### src/rtl/cpu_run_monitor_pkg.sv
// Shared types and helpers for the cpu run monitor: run-state encoding,
// default widths matching the cpu, and a saturating increment.
package cpu_run_monitor_pkg;

  typedef enum logic [1:0] {
    IDLE    = 2'd0,
    RUN     = 2'd1,
    HALTED  = 2'd2,
    TIMEOUT = 2'd3
  } run_state_t;

  localparam int CPU_DATA_W = 64;
  localparam int CPU_CNT_W  = 32;

  // Counters up to 64 bits share this helper; callers pass their own ceiling.
  localparam int SAT_W = 64;

  function automatic logic [SAT_W-1:0] sat_inc(input logic [SAT_W-1:0] value,
                                               input logic [SAT_W-1:0] max_value);
    return (value >= max_value) ? value : value + 64'd1;
  endfunction

endpackage

### src/rtl/cpu_run_monitor_fifo.sv
// Synchronous show-ahead FIFO; head is 0 while empty. Pointers carry one
// extra wrap bit so full/empty/level fall out of a subtraction.
module mon_fifo #(
  parameter int DATA_W = 64,
  parameter int DEPTH  = 16
) (
  input  logic                     i_clk,
  input  logic                     i_reset,
  input  logic                     i_flush,
  input  logic                     i_push,
  input  logic [DATA_W-1:0]        i_push_data,
  input  logic                     i_pop,
  output logic [DATA_W-1:0]        o_head,
  output logic                     o_full,
  output logic                     o_empty,
  output logic [$clog2(DEPTH):0]   o_level
);

  localparam int AW = $clog2(DEPTH);

  logic [DATA_W-1:0] r_mem [DEPTH];
  logic [AW:0]       r_wr_ptr;
  logic [AW:0]       r_rd_ptr;
  logic              w_pop_ok;
  logic              w_push_ok;

  assign o_level  = r_wr_ptr - r_rd_ptr;
  assign o_empty  = (r_wr_ptr == r_rd_ptr);
  assign o_full   = (r_wr_ptr[AW] != r_rd_ptr[AW]) &&
                    (r_wr_ptr[AW-1:0] == r_rd_ptr[AW-1:0]);

  // A pop frees the slot in the same edge, so a full FIFO still accepts a push alongside it.
  assign w_pop_ok  = i_pop && !o_empty;
  assign w_push_ok = i_push && (!o_full || w_pop_ok);

  assign o_head = o_empty ? '0 : r_mem[r_rd_ptr[AW-1:0]];

  always_ff @(posedge i_clk) begin
    if (i_reset || i_flush) begin
      r_wr_ptr <= '0;
      r_rd_ptr <= '0;
    end else begin
      if (w_push_ok) r_wr_ptr <= r_wr_ptr + 1'b1;
      if (w_pop_ok)  r_rd_ptr <= r_rd_ptr + 1'b1;
    end
  end

  always_ff @(posedge i_clk) begin
    if (!i_reset && !i_flush && w_push_ok)
      r_mem[r_wr_ptr[AW-1:0]] <= i_push_data;
  end

endmodule

### src/rtl/cpu_run_monitor.sv
// Run controller beside the cpu: sequences start -> halt/timeout, counts
// RUN cycles and output strobes, and buffers output words for later draining.
module cpu_run_monitor #(
  parameter int DATA_W  = cpu_run_monitor_pkg::CPU_DATA_W,
  parameter int DEPTH   = 16,
  parameter int CNT_W   = cpu_run_monitor_pkg::CPU_CNT_W,
  parameter int TIMEOUT = 100000
) (
  input  logic                     i_clk,
  input  logic                     i_reset,
  input  logic                     i_start,
  input  logic                     i_cpu_halt,
  input  logic                     i_cpu_out_signal,
  input  logic [DATA_W-1:0]        i_cpu_out_data,
  input  logic                     i_rd_en,
  output logic [DATA_W-1:0]        o_rd_data,
  output logic                     o_rd_valid,
  output logic [$clog2(DEPTH):0]   o_fifo_level,
  output logic                     o_running,
  output logic                     o_done,
  output logic                     o_timed_out,
  output logic                     o_overflow,
  output logic [CNT_W-1:0]         o_cycle_count,
  output logic [CNT_W-1:0]         o_out_count,
  output logic [CNT_W-1:0]         o_drop_count
);

  import cpu_run_monitor_pkg::*;

  localparam logic [SAT_W-1:0] CNT_MAX = {SAT_W{1'b1}} >> (SAT_W - CNT_W);
  localparam logic [CNT_W-1:0] TO_LAST = (TIMEOUT > 0) ? CNT_W'(TIMEOUT - 1) : '0;

  run_state_t       r_state;
  run_state_t       w_next_state;
  logic [CNT_W-1:0] r_cycle_count;
  logic [CNT_W-1:0] r_out_count;
  logic [CNT_W-1:0] r_drop_count;
  logic             r_overflow;

  logic w_in_run;
  logic w_timeout_hit;
  logic w_strobe;
  logic w_pop;
  logic w_push;
  logic w_drop;
  logic w_fifo_full;
  logic w_fifo_empty;

  // start acts as a flush: it masks capture and pop for the cycle it is seen.
  assign w_in_run      = (r_state == RUN);
  assign w_timeout_hit = (TIMEOUT != 0) && (r_cycle_count == TO_LAST);
  assign w_strobe      = w_in_run && i_cpu_out_signal && !i_start;
  assign w_pop         = i_rd_en && !w_fifo_empty && !i_start;
  assign w_drop        = w_strobe && w_fifo_full && !w_pop;
  assign w_push        = w_strobe && !w_drop;

  always_ff @(posedge i_clk) begin
    if (i_reset) r_state <= IDLE;
    else         r_state <= w_next_state;
  end

  always_comb begin
    w_next_state = r_state;
    if (i_start) begin
      w_next_state = RUN;
    end else if (r_state == RUN) begin
      if (i_cpu_halt)         w_next_state = HALTED;
      else if (w_timeout_hit) w_next_state = cpu_run_monitor_pkg::TIMEOUT;
    end
  end

  always_comb begin
    o_running   = (r_state == RUN);
    o_done      = (r_state == HALTED);
    o_timed_out = (r_state == cpu_run_monitor_pkg::TIMEOUT);
  end

  always_ff @(posedge i_clk) begin
    if (i_reset || i_start) begin
      r_cycle_count <= '0;
      r_out_count   <= '0;
      r_drop_count  <= '0;
      r_overflow    <= 1'b0;
    end else if (w_in_run) begin
      r_cycle_count <= CNT_W'(sat_inc(SAT_W'(r_cycle_count), CNT_MAX));
      if (w_strobe) r_out_count <= CNT_W'(sat_inc(SAT_W'(r_out_count), CNT_MAX));
      if (w_drop) begin
        r_drop_count <= CNT_W'(sat_inc(SAT_W'(r_drop_count), CNT_MAX));
        r_overflow   <= 1'b1;
      end
    end
  end

  assign o_cycle_count = r_cycle_count;
  assign o_out_count   = r_out_count;
  assign o_drop_count  = r_drop_count;
  assign o_overflow    = r_overflow;
  assign o_rd_valid    = !w_fifo_empty;

  mon_fifo #(
    .DATA_W (DATA_W),
    .DEPTH  (DEPTH)
  ) u_fifo (
    .i_clk       (i_clk),
    .i_reset     (i_reset),
    .i_flush     (i_start),
    .i_push      (w_push),
    .i_push_data (i_cpu_out_data),
    .i_pop       (w_pop),
    .o_head      (o_rd_data),
    .o_full      (w_fifo_full),
    .o_empty     (w_fifo_empty),
    .o_level     (o_fifo_level)
  );

endmodule

### config.mk
export PLATFORM = ihp-sg13g2
export DESIGN_NAME = cpu_run_monitor
export DESIGN_NICKNAME = d
export VERILOG_FILES = /design/src/rtl/cpu_run_monitor_pkg.sv /design/src/rtl/cpu_run_monitor_fifo.sv /design/src/rtl/cpu_run_monitor.sv
export SDC_FILE = /design/constraint.sdc
export NUM_CORES = 1
export LEC_CHECK = 0
export BUFFER_PORTS_ARGS = -buffer_cell sg13g2_buf_4
export CAP_MARGIN = 20
export CORE_MARGIN = 35
export CORE_UTILIZATION = 35
export DETAILED_ROUTE_END_ITERATION = 8
export PLACE_DENSITY = 0.51
export SETUP_SLACK_MARGIN = 0.15
export SLEW_MARGIN = 10
export SYNTH_ARGS = -nofsm -noshare
export SYNTH_HDL_FRONTEND = slang
export SYNTH_SLANG_ARGS = --single-unit
export TNS_END_PERCENT = 1
### constraint.sdc
create_clock -name i_clk -period 1.65 [get_ports i_clk]
set_clock_uncertainty 0.05 [all_clocks]
set_input_delay 0.33 -clock i_clk [delete_from_list [all_inputs] [get_ports i_clk]]
set_output_delay 0.33 -clock i_clk [all_outputs]
set_load 0.05 [all_outputs]
==> metrics.log, run 1 <==
INFO  metric run_status = complete, but fails checks
INFO  metric violations = max-fanout violations, negative setup slack
INFO  metric clk_latency = 0.43 ns
INFO  metric initial_core_util = between 30% and 40%
INFO  metric worst-endpoint-arrival = around 1.7 ns
INFO  metric drt_first_iter_violations = ~1100
INFO  metric p_leak = 10600 nW
INFO  metric critical_path_cell_count = 6
INFO  metric post-synth-top-area-fraction = between 50 and 60%
INFO  metric grt_pass1_vias = about 36000
INFO  metric detail_route.vias_per_cell = about 5.7
INFO  metric worst_slack = -0.422 ns
INFO  metric drv_fanout = 1
INFO  metric nWellTaps = 0
INFO  metric clk_pin_slew_worst_paths = about 0.020 ns
INFO  metric timing_worst_slew_pin_value = roughly 0.36 ns
INFO  metric nNetsFinal = 5609
INFO  metric grt_max_degree = 17
INFO  metric criticalPathCategory = reg2out
INFO  metric clockBufferDepth = 4
INFO  metric maxSlewViolCount = 0
INFO  metric cts_buffers = 192
INFO  metric post_route_setup_tns = -35.62 ns
INFO  metric finalHoldViolations = 0
INFO  metric timing.critical_path.from_type = flop
INFO  metric synth_sequential_area_ratio = between 50 and 60%
INFO  metric timing.critical_path.required = 1.27 ns
INFO  metric critPathTopFamily = multiplexers
INFO  metric synth_seq_cells = between 1000 and 1500
INFO  metric die_w = about 600 µm
INFO  metric first_pass_grt_wire_length = 294000 µm
INFO  metric firstDrtPassIters = 4
INFO  metric crit_path_max_fanout = 6
INFO  metric yosysTopAreaCell = sg13g2_dfrbpq_1
INFO  metric regToRegSetupSlack = -0.11 ns
INFO  metric setup_viol = approximately 340
INFO  metric antenna_violations_before_repair = 2
INFO  metric worstPathBufferInverterCount = 3
INFO  metric synthesis.instances = approximately 3600
INFO  metric r2r_cells = 10
INFO  metric yosys-top-cells-area = sg13g2_dfrbpq_1 (56%), sg13g2_mux2_1 (19%), sg13g2_mux4_1 (12%)
INFO  metric io_pins = 240
INFO  metric remaining_drc_errors = 0
INFO  metric grt.total_usage = 7.06%
INFO  metric final_layout_size_suffix_gt1_share = approximately 18%
INFO  metric place.detailed.instances = 5259
INFO  metric critPathSlowestCell = sg13g2_mux4_1
INFO  metric place_congestion = 0.495
INFO  metric cts_max_level = 5
INFO  metric core_area = 0.281 mm²
INFO  metric global_route.overflow_total = 0
INFO  metric yosysUniqueCellTypes = 36
INFO  metric worst_hold_path_type = in2reg
INFO  metric power.ir.vdd_worst = 0.0183 V
INFO  metric vertical_die_dimension = between 600 and 700 µm
INFO  metric dieArea = 0.363 mm²
INFO  metric clock_tree.root_cell = sg13g2_buf_16
INFO  metric tritoncts_clock_tree = built
INFO  metric number_of_vias_after_detailed_routing = about 32000
INFO  metric design_area = 0.131 mm²
INFO  metric post-layout-total-power = roughly 67 mW
INFO  metric fillerInstances = between 15000 and 20000
INFO  metric flow.area_growth_from_synthesis = 31.7%
INFO  metric ys_dominant_reg_cell = sg13g2_dfrbpq_1
INFO  metric hold_path_startpoint = i_cpu_out_data[0]
INFO  metric syn-mean-instance-area = around 27 µm²
INFO  metric instances_no_fill = approximately 5600
INFO  metric headroom_to_the_max_slew_limit = 85.6%
INFO  metric critical_path.cell_chain = buf_16 > buf_4 > mux4_1 > mux4_1 > and2_2 > buf_4
INFO  metric synth.cell_area = ~0.099 mm²
INFO  metric portBuffers = approximately 240
INFO  metric hold-worst-slack = ~0.1 ns
INFO  metric tritoncts_num_sinks = 1137
INFO  metric critical_path.reg2reg.startpoint = u_fifo.r_wr_ptr[1]$_SDFFE_PP0P_
INFO  metric endpoint_kind_of_the_worst_setup_timing_path = output port
INFO  metric antenna_cells = 0
INFO  metric final_min_period_over_clock_period = 126%
INFO  metric route.detailed.wl_per_inst = between 30 and 40 µm
INFO  metric dpl_cell_area = approximately 0.12 mm²
INFO  metric totalWireLength = 201000 µm
INFO  metric cp_slowest_stage_delay = 0.30 ns
INFO  metric fmax = 483 MHz
INFO  metric yosysWarnings = 1
INFO  metric hold-path-cell-count = 2
INFO  metric grt_setup_unrepaired = true
INFO  metric cap_viol_max_count = 0
INFO  metric ant_nets = 0
INFO  metric row_count = 140
INFO  metric power_density = 517 mW/mm²
INFO  metric finalCriticalPeriod = between 2 and 2.5 ns
INFO  metric dp_hpwl = 152000 µm
==> layout by cell type, fill, tap and decap left out, types with 12 or more instances in the layout <==
cell type                n
sg13g2_nor4_2           14
sg13g2_and4_1           15
sg13g2_buf_2            73
sg13g2_and2_1           34
sg13g2_mux4_1          320
sg13g2_nor2_1           75
sg13g2_buf_16          358
sg13g2_nor3_1           37
sg13g2_dfrbpq_1       1125
sg13g2_or3_1            34
sg13g2_nand3_1          32
sg13g2_mux2_1         1049
sg13g2_and3_1           13
sg13g2_dfrbpq_2         12
sg13g2_nor4_1           21
sg13g2_tiehi          1137
sg13g2_buf_1           305
sg13g2_nand2_1          34
sg13g2_buf_8           214
sg13g2_o21ai_1          55
sg13g2_buf_4           245
sg13g2_and2_2           63
sg13g2_inv_1            35
sg13g2_nand4_1          43
sg13g2_a21oi_1          61
sg13g2_dlygate4sd3_1    61
sg13g2_xnor2_1          23
==> repair_timing <==
action,in CTS,in global routing
pin swaps,25,39
endpoints found under the hold margin,205,4
hold buffers,60,1
resized for setup,194,135
setup buffers,14,11
endpoints found under the setup margin,1128,1187
==> worst reg2reg max path, delay by kind of cell (launching register included) <==
kind	cells	stage delay, ns
xor+xnor	1	0.10
buf+inv	5	0.63
flops	1	0.18
mux	1	0.17
simple gates	3	0.51
==> metal layers <==
metal | vias up | GRT usage [%] | share of wire, % | routed length (µm)
Metal1 | 17233 | - | - | -
Metal5 | - | 0 | 0.0060 | 12
Metal4 | 2 | 0.00787 | 0.32 | 635
Metal2 | 14568 | 16.2 | 52 | 105000
Metal3 | 115 | 12.4 | 47 | 95300
==> per-stage QoR <==
step,utilization [%],setup WS (ns)
CTS,45.9,-0.581
floorplan,-,0.0763
global route,46.4,-0.647
finish,46.4,-0.422
detailed placement,41.4,-0.327
global placement,41.4,-0.340
==> sequential cells by signal, summed over array words and instances (netlist names), named ones only <==
name             flops
o_drop_count        32
u_fifo.r_wr_ptr      5
u_fifo.r_mem      1024
u_fifo.r_rd_ptr      5
o_out_count         32
o_overflow           1
r_state              2
o_cycle_count       32
==> cell families after synthesis <==
logic type | synth area share [%]
and+or+nand+nor | 4.63
other | 0.00732
xor gates and xnor gates | 0.425
buffers and inverters | 6.07
AOI/OAI and AO/OA | 1.14
DFF | 56.2
muxes | 31.5
==> worst paths after layout <==
check,end
min,u_fifo.r_mem[13][0]$_DFFE_PP_
min reg2reg,o_overflow$_SDFFE_PP0P_
max,o_rd_data[8]
max reg2reg,u_fifo.r_mem[9][13]$_DFFE_PP_
==> cells in the mapped netlist (29+ instances only) <==
library cell / instances
sg13g2_nand2_1: 36
sg13g2_a21oi_1: 61
sg13g2_nor4_1: 29
sg13g2_nor3_1: 41
sg13g2_o21ai_1: 55
sg13g2_inv_1: 35
sg13g2_or3_1: 34
sg13g2_dfrbpq_1: 1137
sg13g2_buf_4: 35
sg13g2_nor2_1: 77
sg13g2_nand3_1: 32
sg13g2_nand4_1: 43
sg13g2_buf_8: 82
sg13g2_buf_2: 79
sg13g2_mux2_1: 1049
sg13g2_mux4_1: 320
sg13g2_and2_1: 97
sg13g2_buf_1: 272
==> where the power goes <==
part	switching [mW]	internal [mW]
registers	0.145	37.9
clock network	8.97	18.3
logic	1.05	1.04
==> layout make-up <==
| type | count | area [µm²] | share of cell area, % |
|---|---|---|---|
| Sequential cell | 1137 | 55700 | 42.7 |
| Tie cell | 1137 | 8250 | 6.32 |
| Multi-Input combinational cell | 1987 | 37600 | 28.8 |
| Timing Repair Buffer | 1048 | 19300 | 14.8 |
| Inverter | 36 | 214 | 0.164 |
| Clock inverter | 1 | 5.44 | 0.00417 |
| Clock buffer | 208 | 9430 | 7.23 |
No activity file was read; power rests on OpenSTA's default activity.
==> run 2: changes to the inputs <==
--- a/config.mk
+++ b/config.mk
@@ -10,6 +10,7 @@
 export CORE_MARGIN = 35
 export CORE_UTILIZATION = 35
 export DETAILED_ROUTE_END_ITERATION = 8
+export HOLD_SLACK_MARGIN = 0.12
 export PLACE_DENSITY = 0.51
 export SETUP_SLACK_MARGIN = 0.15
 export SLEW_MARGIN = 10
==> metrics.log, run 2 (synthesis gave the netlist of run 1 again) <==
INFO  metric comb_power_share = 3.1% (about the same)
INFO  metric tritoncts_num_sinks = 1137 (unchanged)
INFO  metric row_count = 140 (unchanged)
INFO  metric ant_nets = 0 (unchanged)
INFO  metric dp_hpwl = 152000 µm (unchanged)
INFO  metric multi_input_area = 0.0376 mm² (about the same)
INFO  metric most_common_cell_after_layout_fill_and_taps_aside = sg13g2_tiehi
INFO  metric number_of_vias_after_detailed_routing = 31913 (-0.016%)
INFO  metric share_of_total_power_in_the_clock_network = 40.5% (about the same)
INFO  metric largest_register_ffs = 1024 (unchanged)
INFO  metric maxSlewViolCount = 0 (unchanged)
INFO  metric critical_path.cell_chain = buf_16 > buf_4 > mux4_1 > mux4_1 > and2_2 > buf_4
INFO  metric hold-path-cell-count = 2 (unchanged)
INFO  metric headroom_to_the_max_slew_limit = 87.2% (+1.6 points)
INFO  metric crit_path_end = o_rd_data[8]
INFO  metric flow.area_growth_from_synthesis = 31.9%
INFO  metric first_pass_grt_wire_length = 294000 µm (about the same)
INFO  metric r2r_cells = 10 (unchanged)
INFO  metric worstPathBufferInverterCount = 3 (unchanged)
INFO  metric detail_route.vias_per_cell = 5.74 (-0.14%)
INFO  metric seqCellArea = 0.0557 mm² (unchanged)
INFO  metric timing.critical_path.from_type = flop
INFO  metric initial_core_util = 35.2% (unchanged)
INFO  metric place_congestion = 0.495 (unchanged)
INFO  metric nNetsFinal = 5616 (+0.12%)
INFO  metric core_area = 0.281 mm² (unchanged)
INFO  metric power_density = 516 mW/mm² (-0.10%)
INFO  metric firstDrtPassIters = 4 (unchanged)
INFO  metric antenna_cells = 0 (unchanged)
INFO  metric critPathSlowestCell = sg13g2_mux4_1
INFO  metric dpl_cell_area = 0.116 mm² (unchanged)
INFO  metric switchingPower = 10.2 mW (+0.15%)
INFO  metric post_route_setup_tns = -47.40 ns (-11.78 ns)
INFO  metric run_status = complete, but fails checks
INFO  metric setup_viol = 609 (+78%)
INFO  metric p_int = 57.3 mW (about the same)
INFO  metric cp_slowest_stage_delay = 0.30 ns (about the same)
INFO  metric drv_fanout = 1 (unchanged)
INFO  metric clock_tree.root_cell = sg13g2_buf_16
INFO  metric route.detailed.wl_per_inst = 36.2 µm (about the same)
INFO  metric worst_hold_path_type = reg2reg
INFO  metric design_area = 0.131 mm² (+0.14%)
INFO  metric layout_common_cells = sg13g2_tiehi (1137), sg13g2_dfrbpq_1 (1125), sg13g2_mux2_1 (1049), sg13g2_buf_16 (360), sg13g2_mux4_1 (320)
INFO  metric worst_slack = -0.428 ns (-0.00595 ns)
INFO  metric violations = max-fanout violations, negative setup slack
INFO  metric regToRegSetupSlack = -0.11 ns (about the same)
INFO  metric worst-endpoint-arrival = 1.70 ns (about the same)
INFO  metric grt_setup_unrepaired = true
INFO  metric grt_pass1_vias = 36276 (+0.10%)
INFO  metric clk_latency = 0.43 ns (about the same)
INFO  metric final_layout_size_suffix_gt1_share = 18.1% (+0.085 points)
INFO  metric cap_viol_max_count = 0 (unchanged)
INFO  metric crit_path_max_fanout = 6 (unchanged)
INFO  metric global_route.overflow_total = 0 (unchanged)
INFO  metric critical_path.reg2reg.startpoint = u_fifo.r_wr_ptr[1]$_SDFFE_PP0P_
INFO  metric fmax = 481 MHz (-0.29%)
INFO  metric timing_worst_slew_pin_value = 0.322 ns (-0.0391 ns)
INFO  metric power_frac_seq = 56.4% (about the same)
INFO  metric power.ir.vdd_worst = 0.0183 V (unchanged)
INFO  metric timing.critical_path.required = 1.27 ns (about the same)
INFO  metric remaining_drc_errors = 0 (unchanged)
INFO  metric p_leak = 10600 nW (about the same)
INFO  metric finalCriticalPeriod = 2.08 ns (+0.00595 ns)
INFO  metric endpoint_kind_of_the_worst_setup_timing_path = output port
INFO  metric cts_max_level = 5 (unchanged)
INFO  metric vertical_die_dimension = 602 µm (unchanged)
INFO  metric clockBufferDepth = 4 (unchanged)
INFO  metric dieArea = 0.363 mm² (unchanged)
INFO  metric totalWireLength = 201000 µm (+0.12%)
INFO  metric critical_path_cell_count = 6 (unchanged)
INFO  metric finalHoldViolations = 0 (unchanged)
INFO  metric dp_worst_setup_slack = -0.327 ns (unchanged)
INFO  metric drt_first_iter_violations = 1107 (-0.90%)
INFO  metric criticalPathCategory = reg2out
INFO  metric cts_buffers = 192 (unchanged)
INFO  metric die_w = 602 µm (unchanged)
INFO  metric portBuffers = 239 (unchanged)
INFO  metric tritoncts_clock_tree = built
INFO  metric clk_pin_slew_worst_paths = 0.02 ns (about the same)
INFO  metric grt.total_usage = 7.07% (about the same)
INFO  metric critPathTopFamily = multiplexers
INFO  metric nWellTaps = 0 (unchanged)
INFO  metric net_switching_share_of_the_total_power = 15.1% (+0.017 points)
INFO  metric grt_max_degree = 17 (unchanged)
INFO  metric antenna_violations_before_repair = 3 (+1)
INFO  metric final_min_period_over_clock_period = 126% (+0.36 points)
INFO  metric io_pins = 240 (unchanged)
INFO  metric worst_r2r_endpoint = u_fifo.r_mem[9][13]$_DFFE_PP_
INFO  metric fillerInstances = 15323 (-0.039%)
-- run 2: cell count changes in the layout (fill, tap and decap cells not counted), sizes merged --
cell,delta
dlygate4sd3,+7
-- run 2: power groups by stage --
stage | clock network [mW] | registers (mW) | logic (mW)
after global routing | 28.7 | 38.1 | 2.35
after detailed placement | 0 | 38.4 | 1.97
final | 27.3 | 38.1 | 2.11
after floorplan | 0 | 38.3 | 1.39
after CTS | 27.7 | 38.1 | 2.11
after global placement | 0 | 38.4 | 1.98
-- run 2: area by class of cell --
| cell class | count | share of cell area [%] |
|---|---|---|
| Tie cell | 1137 | 6.31 |
| Sequential cell | 1137 | 42.6 |
| Multi-Input combinational cell | 1987 | 28.8 |
| Clock inverter | 1 | 0.00416 |
| Clock buffer | 208 | 7.22 |
| Inverter | 36 | 0.164 |
| Timing Repair Buffer | 1055 | 14.9 |
-- run 2: how the worst min path moves through the flow --
stage	from	to	slack, ns
2_1_floorplan	u_fifo.r_rd_ptr[4]$_SDFFE_PP0P_	u_fifo.r_rd_ptr[4]$_SDFFE_PP0P_	0.25
6_report	o_overflow$_SDFFE_PP0P_	o_overflow$_SDFFE_PP0P_	0.25
5_1_grt	i_start	u_fifo.r_wr_ptr[4]$_SDFFE_PP0P_	0.15
3_3_place_gp	o_overflow$_SDFFE_PP0P_	o_overflow$_SDFFE_PP0P_	0.24
4_1_cts	i_start	u_fifo.r_wr_ptr[4]$_SDFFE_PP0P_	0.13
3_5_place_dp	o_overflow$_SDFFE_PP0P_	o_overflow$_SDFFE_PP0P_	0.24
-- run 2: repair_timing --
action | 4_1_cts | 5_1_grt
resized for setup | 194 | 144
pin swaps | 25 | 41
endpoints found under the setup margin | 1128 | 1190
setup buffers | 14 | 11
hold endpoints to repair | 565 | 0
hold buffers | 68 | 0
-- run 2: routing by layer --
metal	vias to the layer above	wire length, µm	track usage [%]
Metal5	-	26	0
Metal2	14540	105000	16.2
Metal1	17250	-	-
Metal3	119	95300	12.4
Metal4	4	663	0.00787
-- run 2: per-stage QoR --
stage	hold WS (ns)	utilization [%]	power, mW	std cells
after detailed placement	0.245	41.4	40.4	5259
final	0.250	46.4	67.5	5561
after global placement	0.238	41.4	40.4	5259
after floorplan	0.248	-	39.7	4780
after CTS	0.134	45.9	67.9	5550
after global routing	0.150	46.4	69.2	5561
-- run 2: worst register-to-register path, stage by stage, from the launching register on --
cell             delay (ns)
sg13g2_dfrbpq_2        0.18
sg13g2_xnor2_1         0.10
sg13g2_buf_1           0.08
sg13g2_and4_1          0.10
sg13g2_buf_2           0.09
sg13g2_buf_8           0.08
sg13g2_and2_2          0.13
sg13g2_nor4_2          0.27
sg13g2_buf_4           0.25
sg13g2_buf_1           0.13
sg13g2_mux2_1          0.17
==> run 3: changes to the inputs <==
--- a/config.mk
+++ b/config.mk
@@ -8,10 +8,10 @@
 export BUFFER_PORTS_ARGS = -buffer_cell sg13g2_buf_4
 export CAP_MARGIN = 20
 export CORE_MARGIN = 35
-export CORE_UTILIZATION = 35
+export CORE_UTILIZATION = 30
 export DETAILED_ROUTE_END_ITERATION = 8
 export HOLD_SLACK_MARGIN = 0.12
-export PLACE_DENSITY = 0.51
+export PLACE_DENSITY = 0.44
 export SETUP_SLACK_MARGIN = 0.15
 export SLEW_MARGIN = 10
 export SYNTH_ARGS = -nofsm -noshare
==> metrics.log, run 3 (synthesis gave the netlist of run 1 again) <==
INFO  metric firstDrtPassIters = 4 (unchanged)
INFO  metric power.ir.vdd_worst = 0.0111 V (-39%)
INFO  metric critical_path_cell_count = 9 (+3)
INFO  metric timing.critical_path.from_type = flop
INFO  metric core_area = 0.328 mm² (+17%)
INFO  metric run_status = complete, but fails checks
INFO  metric maxSlewViolCount = 0 (unchanged)
INFO  metric cts_buffers = 192 (unchanged)
INFO  metric detail_route.vias_per_cell = 5.71 (-0.45%)
INFO  metric design_area = 0.130 mm² (-0.20%)
INFO  metric setup_viol = 127 (-79%)
INFO  metric headroom_to_the_max_slew_limit = 84.5% (-2.7 points)
INFO  metric post_route_setup_tns = -28.55 ns (+18.85 ns)
INFO  metric criticalPathCategory = reg2out
INFO  metric antenna_violations_before_repair = 5 (+2)
INFO  metric antenna_cells = 0 (unchanged)
INFO  metric first_pass_grt_wire_length = 305000 µm (+3.7%)
INFO  metric initial_core_util = 30.2% (-5.0 points)
INFO  metric worst_hold_path_type = reg2reg
INFO  metric p_leak = 13500 nW (+28%)
INFO  metric flow.area_growth_from_synthesis = 31.7%
INFO  metric number_of_vias_after_detailed_routing = 31713 (-0.63%)
INFO  metric place_congestion = 0.481 (-2.7%)
INFO  metric worst_r2r_endpoint = u_fifo.r_mem[3][30]$_DFFE_PP_
INFO  metric finalCriticalPeriod = 2.15 ns (+0.0693 ns)
INFO  metric critPathSlowestCell = sg13g2_mux4_1
INFO  metric dieArea = 0.416 mm² (+15%)
INFO  metric final_layout_size_suffix_gt1_share = 18.2% (+0.069 points)
INFO  metric largest_register_ffs = 1024 (unchanged)
INFO  metric finalHoldViolations = 0 (unchanged)
INFO  metric cts_max_level = 5 (unchanged)
INFO  metric critical_path.cell_chain = buf_16 > buf_16 > buf_16 > buf_16 > buf_16 > mux4_1 > mux4_1 > and2_2 > buf_8
INFO  metric row_count = 151 (+7.9%)
INFO  metric cap_viol_max_count = 0 (unchanged)
INFO  metric timing.critical_path.required = 1.27 ns (about the same)
INFO  metric worst_path_most_repeated_cell = sg13g2_buf_16
INFO  metric tritoncts_num_sinks = 1137 (unchanged)
INFO  metric worstPathBufferInverterCount = 6 (+3)
INFO  metric power_density = 519 mW/mm² (+0.54%)
INFO  metric grt_max_degree = 17 (unchanged)
INFO  metric ant_nets = 0 (unchanged)
INFO  metric critical_path.reg2reg.startpoint = u_fifo.r_wr_ptr[3]$_SDFFE_PP0P_
INFO  metric worst-endpoint-arrival = 1.77 ns (+0.07 ns)
INFO  metric nNetsFinal = 5606 (-0.18%)
INFO  metric grt.total_usage = 6.47% (-0.60 points)
INFO  metric global_route.overflow_total = 0 (unchanged)
INFO  metric totalWireLength = 212000 µm (+5.0%)
INFO  metric violations = max-fanout violations, negative setup slack
INFO  metric cp_slowest_stage_delay = 0.28 ns (-0.02 ns)
INFO  metric dp_hpwl = 159000 µm (+4.9%)
INFO  metric nWellTaps = 0 (unchanged)
INFO  metric clk_latency = 0.43 ns (about the same)
INFO  metric layout_common_cells = sg13g2_tiehi (1137), sg13g2_dfrbpq_1 (1126), sg13g2_mux2_1 (1049), sg13g2_buf_16 (347), sg13g2_mux4_1 (320)
INFO  metric dpl_cell_area = 0.116 mm² (-0.22%)
INFO  metric seqCellArea = 0.0557 mm² (about the same)
INFO  metric regToRegSetupSlack = -0.04 ns (+0.07 ns)
INFO  metric critPathTopFamily = multiplexers
INFO  metric grt_pass1_vias = 36246 (-0.083%)
INFO  metric drt_first_iter_violations = 894 (-19%)
INFO  metric worst_slack = -0.497 ns (-0.0693 ns)
INFO  metric vertical_die_dimension = 645 µm (+7.1%)
INFO  metric final_min_period_over_clock_period = 130% (+4.2 points)
INFO  metric clockBufferDepth = 4 (unchanged)
INFO  metric clk_pin_slew_worst_paths = 0.03 ns (about the same)
INFO  metric timing_worst_slew_pin_value = 0.389 ns (+0.0668 ns)
INFO  metric route.detailed.wl_per_inst = 38.1 µm (+5.2%)
INFO  metric r2r_cells = 9 (-1)
INFO  metric remaining_drc_errors = 0 (unchanged)
INFO  metric drv_fanout = 1 (unchanged)
INFO  metric io_pins = 240 (unchanged)
INFO  metric crit_path_max_fanout = 8 (+2)
INFO  metric endpoint_kind_of_the_worst_setup_timing_path = output port
INFO  metric fmax = 466 MHz (-3.2%)
INFO  metric die_w = 645 µm (+7.1%)
INFO  metric portBuffers = 239 (unchanged)
INFO  metric fillerInstances = 19016 (+24%)
INFO  metric grt_setup_unrepaired = true
INFO  metric crit_path_end = o_rd_data[61]
INFO  metric multi_input_area = 0.0377 mm² (+0.21%)
INFO  metric tritoncts_clock_tree = built
INFO  metric most_common_cell_after_layout_fill_and_taps_aside = sg13g2_tiehi
INFO  metric clock_tree.root_cell = sg13g2_buf_16
## run 3: cell types whose count changed in the layout (fill, tap and decap cells not counted), moves of 2 or more
cell,change
sg13g2_nor4_2,+5
sg13g2_nor3_2,+3
sg13g2_and4_2,+3
sg13g2_and4_1,-3
sg13g2_buf_8,+14
sg13g2_buf_4,+2
sg13g2_buf_1,-3
sg13g2_buf_2,-11
sg13g2_buf_16,-13
sg13g2_nor4_1,-5
sg13g2_nor3_1,-3
## run 3: area by class of cell
type / instances / area share, %
tie: 1137 / 6.33
timing repair buffer: 1045 / 14.7
clock buffer: 208 / 7.23
sequential: 1137 / 42.7
inverter: 36 / 0.164
clock inverter: 1 / 0.00556
multi-input combinational: 1987 / 28.9
## run 3: power by group
group	total [mW]	internal [mW]	switching [mW]
clock	27.5	18.3	9.16
combinational	2.17	1.08	1.09
sequential	38.1	37.9	0.142
total	67.7	57.3	10.4
## run 3: stage by stage
| step | std cells | worst slack, ns | utilization (%) | power, mW | hold WS [ns] |
|---|---|---|---|---|---|
| floorplan | 4780 | 0.0763 | - | 39.7 | 0.248 |
| global placement | 5250 | -0.382 | 35.4 | 40.4 | 0.244 |
| detailed placement | 5250 | -0.370 | 35.4 | 40.4 | 0.249 |
| CTS | 5539 | -0.662 | 39.4 | 68.2 | 0.214 |
| global route | 5551 | -0.705 | 39.8 | 69.5 | 0.239 |
| finish | 5551 | -0.497 | 39.8 | 67.7 | 0.249 |
## run 3: what timing repair did
action	in CTS	in global routing
hold buffers	69	0
setup buffers	11	12
resized for setup	221	104
hold endpoints to repair	739	0
pin swaps	52	51
endpoints found under the setup margin	1140	1190
gates cloned	0	0
## run 3: worst min-delay path by stage
| stage | startpoint | end | slack [ns] | cells past startpoint |
|---|---|---|---|---|
| after floorplan | u_fifo.r_rd_ptr[4]$_SDFFE_PP0P_ | u_fifo.r_rd_ptr[4]$_SDFFE_PP0P_ | 0.25 | 2 |
| after global placement | o_overflow$_SDFFE_PP0P_ | o_overflow$_SDFFE_PP0P_ | 0.24 | 2 |
| after detailed placement | o_overflow$_SDFFE_PP0P_ | o_overflow$_SDFFE_PP0P_ | 0.25 | 2 |
| after CTS | i_reset | r_state[1]$_SDFFE_PP0P_ | 0.21 | 4 |
| after global routing | i_reset | r_state[1]$_SDFFE_PP0P_ | 0.24 | 4 |
| final | o_overflow$_SDFFE_PP0P_ | o_overflow$_SDFFE_PP0P_ | 0.25 | 2 |
## run 3: worst reg2reg max path, stage delays in order, from the launching register on
cell and delay [ns]:
sg13g2_dfrbpq_2 0.19, sg13g2_xnor2_1 0.15, sg13g2_and4_2 0.23, sg13g2_buf_8 0.09
sg13g2_buf_8 0.07, sg13g2_a21o_2 0.16, sg13g2_or4_1 0.20, sg13g2_buf_8 0.15
sg13g2_buf_8 0.11, sg13g2_mux2_1 0.16
## run 3: per-layer routing
metal   global-route usage [%]  wire length, µm
Metal5                       0               41
Metal4                  0.0166              560
Metal3                    11.5           101000
Metal2                    14.6           110000
